## config.mk

```make
export PLATFORM = asap7
export DESIGN_NAME = irq_controller
export DESIGN_NICKNAME = d
export VERILOG_FILES = /design/src/rtl/irq_controller_pkg.sv /design/src/rtl/irq_sync_edge.sv /design/src/rtl/irq_controller.sv
export SDC_FILE = /design/constraint.sdc
export NUM_CORES = 1
export LEC_CHECK = 0
export ABC_AREA = 0
export BUFFER_PORTS_ARGS = -buffer_cell BUFx2_ASAP7_75t_R
export CORE_ASPECT_RATIO = 1.75
export CORE_MARGIN = 1.5
export CORE_UTILIZATION = 30
export CORNER = TC
export DETAILED_ROUTE_END_ITERATION = 16
export SYNTH_ARGS = -nofsm -noshare
export SYNTH_HDL_FRONTEND = slang
export SYNTH_SLANG_ARGS = --single-unit
```

## constraint.sdc

```tcl
# times in ps, capacitances in fF
create_clock -name clk -period 430 [get_ports clk]
set_input_delay 21.5 -clock clk [delete_from_list [all_inputs] [get_ports clk]]
set_output_delay 21.5 -clock clk [all_outputs]
set_load 1 [all_outputs]
```

## src/rtl/irq_controller_pkg.sv

```systemverilog
// Shared constants and bus request type for the platform interrupt controller.
package irq_controller_pkg;

  localparam int IRQ_ID_W = 5;

  // Word index (addr[4:2]) of each MMIO register
  localparam logic [2:0] REG_PENDING   = 3'd0;
  localparam logic [2:0] REG_ENABLE    = 3'd1;
  localparam logic [2:0] REG_EDGE_MODE = 3'd2;
  localparam logic [2:0] REG_CLAIM     = 3'd3;
  localparam logic [2:0] REG_STATUS    = 3'd4;

  localparam logic [1:0] ST_IDLE    = 2'd0;
  localparam logic [1:0] ST_ASSERT  = 2'd1;
  localparam logic [1:0] ST_CLAIMED = 2'd2;

  typedef struct packed {
    logic [2:0]  idx;
    logic        wen;
    logic        ren;
    logic [31:0] wdata;
  } bus_req_t;

endpackage

```

## src/rtl/irq_sync_edge.sv

```systemverilog
// Per-source synchroniser: SYNC_STAGES flops plus one delay flop for rise detection.
module irq_sync_edge #(
  parameter int SYNC_STAGES = 2
) (
  input  logic clk,
  input  logic rst,
  input  logic irq,
  output logic sync_level,
  output logic rise_pulse
);

  logic [SYNC_STAGES-1:0] sync_q;
  logic                   dly_q;

  always_ff @(posedge clk or negedge rst) begin
    if (!rst) begin
      sync_q <= '0;
      dly_q  <= 1'b0;
    end else begin
      sync_q <= {sync_q[SYNC_STAGES-2:0], irq};
      dly_q  <= sync_q[SYNC_STAGES-1];
    end
  end

  assign sync_level = sync_q[SYNC_STAGES-1];
  assign rise_pulse = sync_q[SYNC_STAGES-1] & ~dly_q;

endmodule

```

## src/rtl/irq_controller.sv

```systemverilog
// Pending/enable/edge-mode register file, fixed-priority encoder and claim/complete FSM
// driving the core's level interrupt input.
module irq_controller
  import irq_controller_pkg::*;
#(
  parameter int NUM_SRC     = 8,
  parameter int SYNC_STAGES = 2
) (
  input  logic               clk,
  input  logic               rst,
  input  logic [NUM_SRC-1:0] irq_in,
  input  logic [4:0]         bus_addr,
  input  logic               bus_wen,
  input  logic               bus_ren,
  input  logic [31:0]        bus_wdata,
  output logic [31:0]        bus_rdata,
  output logic               interrupt
);

  logic [NUM_SRC-1:0]  sync_level, rise_pulse;
  logic [NUM_SRC-1:0]  pending, enable, edge_mode;
  logic [NUM_SRC-1:0]  pending_nxt, active, best_oh, claim_clr, w1c;
  logic [IRQ_ID_W-1:0] svc_id, best_id;
  logic [1:0]          state, state_nxt;
  logic [31:0]         rdata_nxt;
  logic                req, claim_rd, claim_wr, claim_take;
  bus_req_t            breq;

  irq_sync_edge #(.SYNC_STAGES(SYNC_STAGES)) u_sync [NUM_SRC-1:0] (
    .clk        (clk),
    .rst        (rst),
    .irq        (irq_in),
    .sync_level (sync_level),
    .rise_pulse (rise_pulse)
  );

  assign breq = '{idx: bus_addr[4:2], wen: bus_wen, ren: bus_ren, wdata: bus_wdata};

  logic unused_bits;
  assign unused_bits = &{1'b0, bus_addr[1:0], bus_wdata};

  assign active = pending & enable;
  assign req    = |active;

  // Scan high to low so the lowest set index is the one left standing
  always_comb begin
    best_id = '0;
    best_oh = '0;
    for (int i = NUM_SRC - 1; i >= 0; i--) begin
      if (active[i]) begin
        best_id = IRQ_ID_W'(i + 1);
        best_oh = '0;
        best_oh[i] = 1'b1;
      end
    end
  end

  assign claim_rd   = breq.ren && (breq.idx == REG_CLAIM);
  assign claim_wr   = breq.wen && (breq.idx == REG_CLAIM);
  assign claim_take = claim_rd && (state != ST_CLAIMED) && req;
  assign claim_clr  = claim_take ? best_oh : '0;
  assign w1c        = (breq.wen && (breq.idx == REG_PENDING)) ? breq.wdata[NUM_SRC-1:0] : '0;

  // Edge sources: a rise in the same cycle as a clear keeps the bit set
  always_comb begin
    pending_nxt = pending;
    for (int i = 0; i < NUM_SRC; i++) begin
      if (edge_mode[i])
        pending_nxt[i] = (pending[i] & ~(w1c[i] | claim_clr[i])) | rise_pulse[i];
      else
        pending_nxt[i] = sync_level[i];
    end
  end

  always_comb begin
    state_nxt = state;
    case (state)
      ST_IDLE:    if (claim_take) state_nxt = ST_CLAIMED;
                  else if (req)   state_nxt = ST_ASSERT;
      ST_ASSERT:  if (claim_take) state_nxt = ST_CLAIMED;
                  else if (!req)  state_nxt = ST_IDLE;
      ST_CLAIMED: if (claim_wr && (breq.wdata[IRQ_ID_W-1:0] == svc_id)) state_nxt = ST_IDLE;
      default:    state_nxt = ST_IDLE;
    endcase
  end

  // Reads see pre-write register values
  always_comb begin
    rdata_nxt = '0;
    case (breq.idx)
      REG_PENDING:   rdata_nxt = 32'(pending);
      REG_ENABLE:    rdata_nxt = 32'(enable);
      REG_EDGE_MODE: rdata_nxt = 32'(edge_mode);
      REG_CLAIM:     rdata_nxt = claim_take ? 32'(best_id) : 32'd0;
      REG_STATUS:    rdata_nxt = {22'd0, state, 3'd0, svc_id};
      default:       rdata_nxt = '0;
    endcase
  end

  always_ff @(posedge clk or negedge rst) begin
    if (!rst) begin
      pending   <= '0;
      enable    <= '0;
      edge_mode <= '0;
      svc_id    <= '0;
      state     <= ST_IDLE;
      interrupt <= 1'b0;
      bus_rdata <= '0;
    end else begin
      pending   <= pending_nxt;
      state     <= state_nxt;
      interrupt <= (state_nxt == ST_ASSERT);
      if (claim_take) svc_id <= best_id;
      if (breq.wen && (breq.idx == REG_ENABLE))    enable    <= breq.wdata[NUM_SRC-1:0];
      if (breq.wen && (breq.idx == REG_EDGE_MODE)) edge_mode <= breq.wdata[NUM_SRC-1:0];
      if (breq.ren) bus_rdata <= rdata_nxt;
    end
  end

endmodule

```

# Word-level counts from Yosys, hierarchy flattened
# Cells that the tools add are included.
# totals
ff_bits,88
wordCells,126
# op_classes
n_bitwise,49
mux,34
n_eq_ne,9
reduce_logical,11
# op_table
operator,count
$mux 8,10
$pmux 10 s5,1
$mux 5,7
$and 1x1->1,16
$not 1->1,16
$or 1x1->1,16
$mux 2,5
$and 8x8->8,1
$logic_and 1x1->1,8
$mux 1,8
$mux 4,2
$reduce_or 8->1,1
$eq 3x2->1 const B,2
$pmux 2 s3,1
$eq 5x5->1,1
$eq 2x1->1 const B,2
$eq 3x1->1 const B,1
$eq 3x3->1 const B,1
$logic_not 3->1,1
$eq 2x2->1 const B,1
$logic_not 2->1,1
$ne 2x2->1 const B,1

# Depth between registers and ports, before layout
# Gate-level depths: netlist (run 1).
# logic_depth
word_depth,15
mapped_depth,8
mapped_depth_nobuf,5

# Hierarchy
# From an unflattened synthesis (run 1), not the netlist that was laid out.
# hier_totals
hier_cells,333
area_unflattened_um2,49.003
# by_module_without_submodules
mod,instances,seq_area_each_um2,area_each_um2,cells_per_inst
irq_controller,1,15.163,37.339,277
irq_sync_edge,8,1.137,1.458,7

# Worst setup path before layout (run 1)
# OpenSTA, ideal clock, no wires.
# synth_timing
path_type,register -> register
startpoint,reg enable[5]
endpoint,reg bus_rdata[1]
slack_ps,173.5
setup_time_ps,28.5
stages_incl_launch_ff,6
n_path_buf,0
arrival_ps,228.0
cell_sequence,DFFASRHQNx1 > OA22x2 > AND4x1 > OR3x2 > OR3x1 > AOI22x1
# synth_via
elab_chain_len,9
elab_cells_between_ends,11
cone_classes,mux (8); bitwise (1); reduce/logical (2)
# synth_lines
item,line,rtl
start: declaration,irq_controller.sv:21,"logic [NUM_SRC-1:0] pending, enable, edge_mode;"
start signal: assignment,irq_controller.sv:114,if (breq.wen && (breq.idx == REG_ENABLE)) enable <= breq.wdata[NUM_SRC-1:0];
$and 8x8->8 (*),irq_controller.sv:42,assign active = pending & enable;
$mux 5 (6 in series),irq_controller.sv:50,if (active[i]) begin
$mux 5 (*),irq_controller.sv:94,REG_CLAIM: rdata_nxt = claim_take ? 32'(best_id) : 32'd0;
$pmux 10 s5 (*),irq_controller.sv:90,case (breq.idx)
end signal: assignment,irq_controller.sv:116,if (breq.ren) bus_rdata <= rdata_nxt;
end: declaration,irq_controller.sv:16,"output logic [31:0] bus_rdata,"
# Every way passes the cells marked *; elsewhere a longest branch is shown, timed or not.
# A chain may end at the register's enable or synchronous reset.

# Worst setup path after layout (run 1)
# layout_timing
startpoint,reg enable[0]
endpoint,reg bus_rdata[3]
# layout_via
elab_chain_len,5
elab_cells_between_ends,6
cone_classes,mux (3); bitwise (1); reduce/logical (2)
# layout_lines
item,line,rtl
$and 8x8->8 (*),irq_controller.sv:42,
$reduce_or 8->1,irq_controller.sv:43,assign req = |active;
$logic_and 1x1->1,irq_controller.sv:60,assign claim_take = claim_rd && (state != ST_CLAIMED) && req;
$mux 5 (*),irq_controller.sv:94,
$pmux 10 s5 (*),irq_controller.sv:90,
# Marked as above.

==> impl_metrics.tcl, run 1 <==
set metrics [dict create \
    groute.usage.overall 0.0499 \
    clk_pin_slew_worst_paths_ps 21 \
    required_ps 473 \
    slowest_delay_ps 88 \
    tns_ps 0 \
    drcViolationCount 0 \
    die_area_sq_um 241 \
    final_hold_viol_count 0 \
    ant_nets 0 \
    r2r_cells 5 \
    ys_seq_elements 64 \
    dr.pass1.iters 3 \
    io_pins 82 \
    via_count 3163 \
    post-route-period-util 0.674 \
    hold_end "enable[2]$_DFFE_PN0P_" \
    min_from "bus_wdata[2]" \
    startpoint_type "flip-flop" \
    placed_area_sq_um 53.6 \
    cts-root-buf "BUFx4" \
    tightestPinTransition_ps 235 \
    wl_m3_um 496 \
    die_h_um 19.5 \
    clock.fmax_ghz 3.45 \
    fp-row-count 60 \
    cts_buffers 9 \
    cts_sinks 64 \
    grt_pass1_vias 3014 \
    setup_viol 0 \
    worstPathCellList "OAI22x1 > OR4x1 > OR5x1 > AND4x1 > AOI21x1" \
    slew_headroom 0.264 \
    ys_seq_area_frac 0.523 \
    slew_viol_final 0 \
    num_antenna_cells 0 \
    cts_max_level 3 \
    clk_latency_ps 62 \
    pre_cts_ws_ps 141 \
    hold_class "input pin to flip-flop" \
    grt_pass1_wl_um 1530 \
    r2r_slack_ps 140 \
    cts_tree "done" \
    synthToLayoutAreaGrowth_pct 25.7 \
    yosys_warnings 1 \
    grt_max_degree 65 \
    power_density_nw_per_um2 8200 \
    layout_commonest_cell "BUFx2" \
    max-cap-violations 0 \
    core_area_sq_um 151 \
    reg2reg_from "enable[0]$_DFFE_PN0P_" \
    synthDistinctLibCells 37 \
    drt_wl_total_um 955 \
    drive_gt1_frac 0.348 \
    reg2reg_to "bus_rdata[3]$_DFFE_PN0P_" \
    synthArstFlopShare 1.00 \
    dieWidth_um 12.4 \
    endpoint_kind "flip-flop" \
    min_delay_path_depth 3 \
    clock_path_buffers 2 \
    finClkSkew_ps 3.45 \
    rsz0062_at_grt "no" \
    layout_common_cells "BUFx2, DFFASRHQNx1, TIEHIx1" \
    wl_per_cell_um 1.70 \
    overflow 0 \
    cp_data_arrival_time_ps 333 \
    cp_max_fo 7 \
    m2_length_um 329 \
    port_buffers 33 \
    critical_path_class "flip-flop to flip-flop" \
    synthFlopType "DFFASRHQNx1" \
    cp_slowest_cell "DFFASRHQNx1" \
    setup_ws_ps 140 \
    syn_avg_cell_area_sq_um 0.155 \
    syn_area_sq_um 46.4 \
    ir_worst_vdd_mv 1.67 \
    nets 486 \
    fin_area_sq_um 58.4 \
    start_util 0.307 \
    wl_m4_um 71 \
    via_per_inst 5.63 \
    postCtsResizedCells 0 \
    hpwl_um 722 \
    status "finished clean" \
    drt_iter0_markers 106 \
    synth_cells 299 \
    fin_crit_ps 290 \
    power.leakage_nw 34.1 \
    place.gp.congestion 0.567 \
]
[flip-flops by register name (all words and copies together) (netlist names)]
register,count
bus_rdata,10
enable,8
svc_id,4
u_sync.sync_q,16
state,1
edge_mode,8
interrupt,1
pending,8
u_sync.dly_q,8
[final cells by class]
cell class	instances	area [sq um]
repair buffers	73	5.34
clock buffers	15	1.82
tie cells	86	3.76
clock inverters	1	0.0729
fillers	770	93.0
flip-flops and latches	64	24.3
multi-input cells	167	18.0
inverters	36	1.65
well taps	120	3.50
[power by group]
part	internal (mW)	switching, mW	total (mW)
registers	0.181	0.0355	0.216
logic	0.0655	0.0573	0.123
clock network	0.0777	0.0618	0.140
total	0.324	0.155	0.479
[critical path: cells and delay by family, from the launching register on]
kind | cells | cell delay, ps
AND/OR/NAND/NOR | 3 | 130
flip-flops | 1 | 88
AO/OA/AOI/OAI | 2 | 50
[repair_timing]
item,4_1_cts,5_1_grt
hold buffers,34,5
setup buffers,0,0
endpoints found under the setup margin,0,0
endpoints found under the hold margin,28,9
[per-stage QoR]
step                cells  hold slack (ps)   util  power, mW
finish                562             4.91  0.386      0.479
global route          562             2.57  0.386      0.496
CTS                   557            0.240  0.383      0.481
detailed placement    507             27.0  0.354      0.337
global placement      507             26.9  0.354      0.335
floorplan             383            0.337      -      0.314
[worst max-delay path by stage]
stage                               start                  endpoint  cells after the start
global placement                  bus_ren  bus_rdata[1]$_DFFE_PN0P_                      6
floorplan           enable[5]$_DFFE_PN0P_  bus_rdata[1]$_DFFE_PN0P_                      5
global route        enable[0]$_DFFE_PN0P_  bus_rdata[3]$_DFFE_PN0P_                      5
CTS                 enable[0]$_DFFE_PN0P_  bus_rdata[3]$_DFFE_PN0P_                      5
detailed placement                bus_ren  bus_rdata[1]$_DFFE_PN0P_                      6
finish              enable[0]$_DFFE_PN0P_  bus_rdata[3]$_DFFE_PN0P_                      5
[cell usage after synthesis (all sizes together) (2+ instances only)]
| master | count | area share |
|---|---|---|
| AOI211 | 8 | 0.030 |
| DFFASRHQN | 64 | 0.52 |
| OA222 | 4 | 0.015 |
| AO21 | 21 | 0.040 |
| XNOR2 | 2 | 0.0069 |
| OR2 | 12 | 0.023 |
| NOR2 | 14 | 0.029 |
| OR3 | 14 | 0.027 |
| OA21 | 22 | 0.048 |
| OAI22 | 4 | 0.013 |
| OAI21 | 8 | 0.020 |
| OA211 | 4 | 0.010 |
| BUF | 30 | 0.053 |
| NAND2 | 18 | 0.034 |
| AOI21 | 2 | 0.0050 |
| OA22 | 6 | 0.019 |
| AND3 | 3 | 0.0057 |
| AND2 | 4 | 0.0075 |
| OR5 | 2 | 0.0050 |
| INV | 36 | 0.035 |
| OR4 | 9 | 0.020 |
| AND4 | 4 | 0.0088 |
[cell families (layout without fill, tap and decap cells)]
| family | Yosys count | in the layout | synth area share |
|---|---|---|---|
| buffers and inverters | 66 | 125 | 0.0886 |
| and+or+nand+nor | 81 | 81 | 0.163 |
| xor gates and xnor gates | 3 | 3 | 0.0104 |
| AOI/OAI and AO/OA | 83 | 83 | 0.214 |
| other | 2 | 86 | 0.00188 |
| DFF | 64 | 64 | 0.523 |
[metal layers]
layer  track usage  share of wire  vias to the layer above
M7               0              0                        -
M6               0              0                        0
M5          0.0254          0.060                        0
M4          0.0183          0.074                       43
M3           0.105           0.52                      149
M2          0.0950           0.34                     1777
M1               -              -                     1194
No activity file was read; power rests on OpenSTA's default activity.
==> run 2, diff against run 1 <==
- ABC_AREA: 0 -> 1
- clock period: 430 -> 280 ps (I/O delays scaled with it)
==> impl_metrics.tcl, run 2 <==
set metrics [dict create \
    drcViolationCount 0 \
    groute.usage.overall 0.0511 \
    synth_top_area_share 0.479 \
    tns_ps 0 \
    yosys_warnings 1 \
    layout_commonest_cell "BUFx2" \
    cts_tree "done" \
    m2_length_um 335 \
    p_switching_mw 0.269 \
    place.gp.congestion 0.570 \
    via_per_inst 5.24 \
    ys_seq_elements 64 \
    drive_gt1_frac 0.309 \
    power_density_nw_per_um2 11900 \
    grt_max_degree 44 \
    syn_avg_cell_area_sq_um 0.147 \
    final_util 0.390 \
    ys_seq_area_frac 0.479 \
    grt_pass1_vias 3327 \
    tightestPinTransition_ps 93.5 \
    cts-root-buf "BUFx4" \
    cts_setup_buffers 0 \
    core_area_sq_um 166 \
    clock_path_buffers 2 \
    final_hold_viol_count 0 \
    cp_max_fo 7 \
    start_util 0.304 \
    syn_area_sq_um 50.6 \
    clk_pin_slew_worst_paths_ps 21 \
    max-cap-violations 0 \
    setup_ws_ps 24.4 \
    synthDistinctLibCells 32 \
    setup_viol 0 \
    synth.most_common_cell "DFFASRHQNx1" \
    p_sw_frac 0.348 \
    post-route-period-util 0.913 \
    dieWidth_um 12.8 \
    drt_iter0_markers 62 \
    cp_data_arrival_time_ps 298 \
    status "finished clean" \
    fill_cells 887 \
    cts_buffers 9 \
    required_ps 323 \
    die_h_um 20.2 \
    power.leakage_nw 38.7 \
    startpoint_type "flip-flop" \
    top_regs "u_sync.sync_q: 16 flops, bus_rdata: 10 flops" \
    clkPwrFrac 0.297 \
    internal_power_mw 0.504 \
    ant_nets 0 \
    cts_sinks 64 \
    synthTopCellsByArea "DFFASRHQNx1, NOR2x1, OAI21x1, INVx1, BUFx2" \
    via_count 3343 \
    endpoint_kind "flip-flop" \
    grt_pass1_wl_um 1640 \
    largest_reg_flops 16 \
    pre_cts_ws_ps 23.3 \
    io_pins 82 \
    clk_latency_ps 63 \
    port_buffers 33 \
    clock.fmax_ghz 3.91 \
    synth_cells 344 \
    synthFlopType "DFFASRHQNx1" \
    yosysTopAreaCell "DFFASRHQNx1" \
    wl_m4_um 63 \
    slew_viol_final 0 \
    die_area_sq_um 259 \
    cts_max_level 3 \
    p_seq_frac 0.402 \
    overflow 0 \
    nets 556 \
    num_antenna_cells 0 \
    ctsHoldBuffers 52 \
    finClkSkew_ps 4.27 \
    synthToLayoutAreaGrowth_pct 28.1 \
    hpwl_um 794 \
    slew_headroom 0.708 \
    ir_worst_vdd_mv 4.21 \
    layout_common_cells "BUFx2, DFFASRHQNx1, TIEHIx1" \
    critical_path_class "flip-flop to flip-flop" \
    fin_crit_ps 256 \
    wl_m3_um 593 \
    dr.pass1.iters 2 \
    yosys-top-cells-count "DFFASRHQNx1, INVx1, NOR2x1" \
    fp-row-count 63 \
    largest-register "u_sync.sync_q" \
    postCtsResizedCells 0 \
    rsz0062_at_grt "no" \
    wl_per_cell_um 1.63 \
    hold_class "input pin to async pin" \
    synthArstFlopShare 1.00 \
    pwr-share-comb 0.301 \
    drt_wl_total_um 1040 \
]
## run 2: cell count changes after synthesis, moves of 7 or more
| cell | previous run | this run |
|---|---|---|
| NAND3x1 | 1 | 10 |
| OAI21x1 | 8 | 33 |
| INVx1 | 33 | 56 |
| NAND2x2 | 0 | 7 |
| OR3x1 | 12 | 1 |
| OA21x2 | 22 | 10 |
| NOR2x2 | 2 | 10 |
| OR4x1 | 9 | 0 |
| OR2x2 | 12 | 1 |
| AOI211x1 | 8 | 0 |
| NOR2x1 | 12 | 47 |
## run 2: metal layers
layer | GRT usage | up-vias | share of wire
M7 | 0 | - | 0
M2 | 0.0897 | 1869 | 0.32
M4 | 0.0175 | 39 | 0.061
M1 | - | 1297 | -
M6 | 0 | 0 | 0
M3 | 0.117 | 138 | 0.57
M5 | 0.0230 | 0 | 0.043
## run 2: cell type report
cell class | count | area, sq um | share of cell area
sequential | 64 | 24.3 | 0.374
timing repair buffer | 96 | 7.22 | 0.111
clock buffer | 16 | 2.06 | 0.0317
multi-input combinational | 189 | 21.1 | 0.325
tie | 86 | 3.76 | 0.0580
inverter | 61 | 2.76 | 0.0425
tap | 126 | 3.67 | 0.0567
## run 2: power by group through the flow
stage	clock network (mW)	registers, mW	logic (mW)
after floorplan	0	0.316	0.179
after global placement	0	0.316	0.219
after detailed placement	0	0.317	0.221
after CTS	0.235	0.311	0.234
after global routing	0.242	0.313	0.246
final	0.230	0.311	0.233
## run 2: kinds of logic after synthesis
logic type	after synthesis	share of synthesized area
simple gates	105	0.222
buf+inv	89	0.102
compound gates	80	0.182
flops	64	0.479
xor+xnor	4	0.0127
other cells	2	0.00173
## run 2: per-stage QoR
step                hold WS (ps)  instances  cell area, sq um  total power [mW]
floorplan                  -7.16        428              54.3             0.495
global placement            19.4        570              59.0             0.535
detailed placement          19.5        570              59.0             0.538
CTS                         2.81        638              64.8             0.779
global route                3.16        638              64.8             0.802
finish                      3.77        638              64.8             0.773
## run 2: final timing paths
kind / startpoint / to / slack [ps] / depth (start not counted)
setup / recovery: pending[4]$_DFF_PN0_ / pending[2]$_DFF_PN0_ / 24 / 6
hold / removal: rst / enable[1]$_DFFE_PN0P_ / 4 / 4
setup reg to reg: pending[4]$_DFF_PN0_ / pending[2]$_DFF_PN0_ / 24 / 6
hold reg to reg: u_sync[2].sync_q[0]$_DFF_PN0_ / u_sync[2].sync_q[1]$_DFF_PN0_ / 44 / 1
max in group asynchronous: rst / bus_rdata[2]$_DFFE_PN0P_ / 237 / 4
min in group clk: bus_wdata[3] / pending[3]$_DFF_PN0_ / 5 / 5
## run 2: worst max-delay path: stages, from the launching register on
cell and delay (ps):
DFFASRHQNx1 76, NOR2x2 26, NOR2x1 24, NAND2x2 17, OAI21x1 45, NOR2x1 30
OAI21x1 17
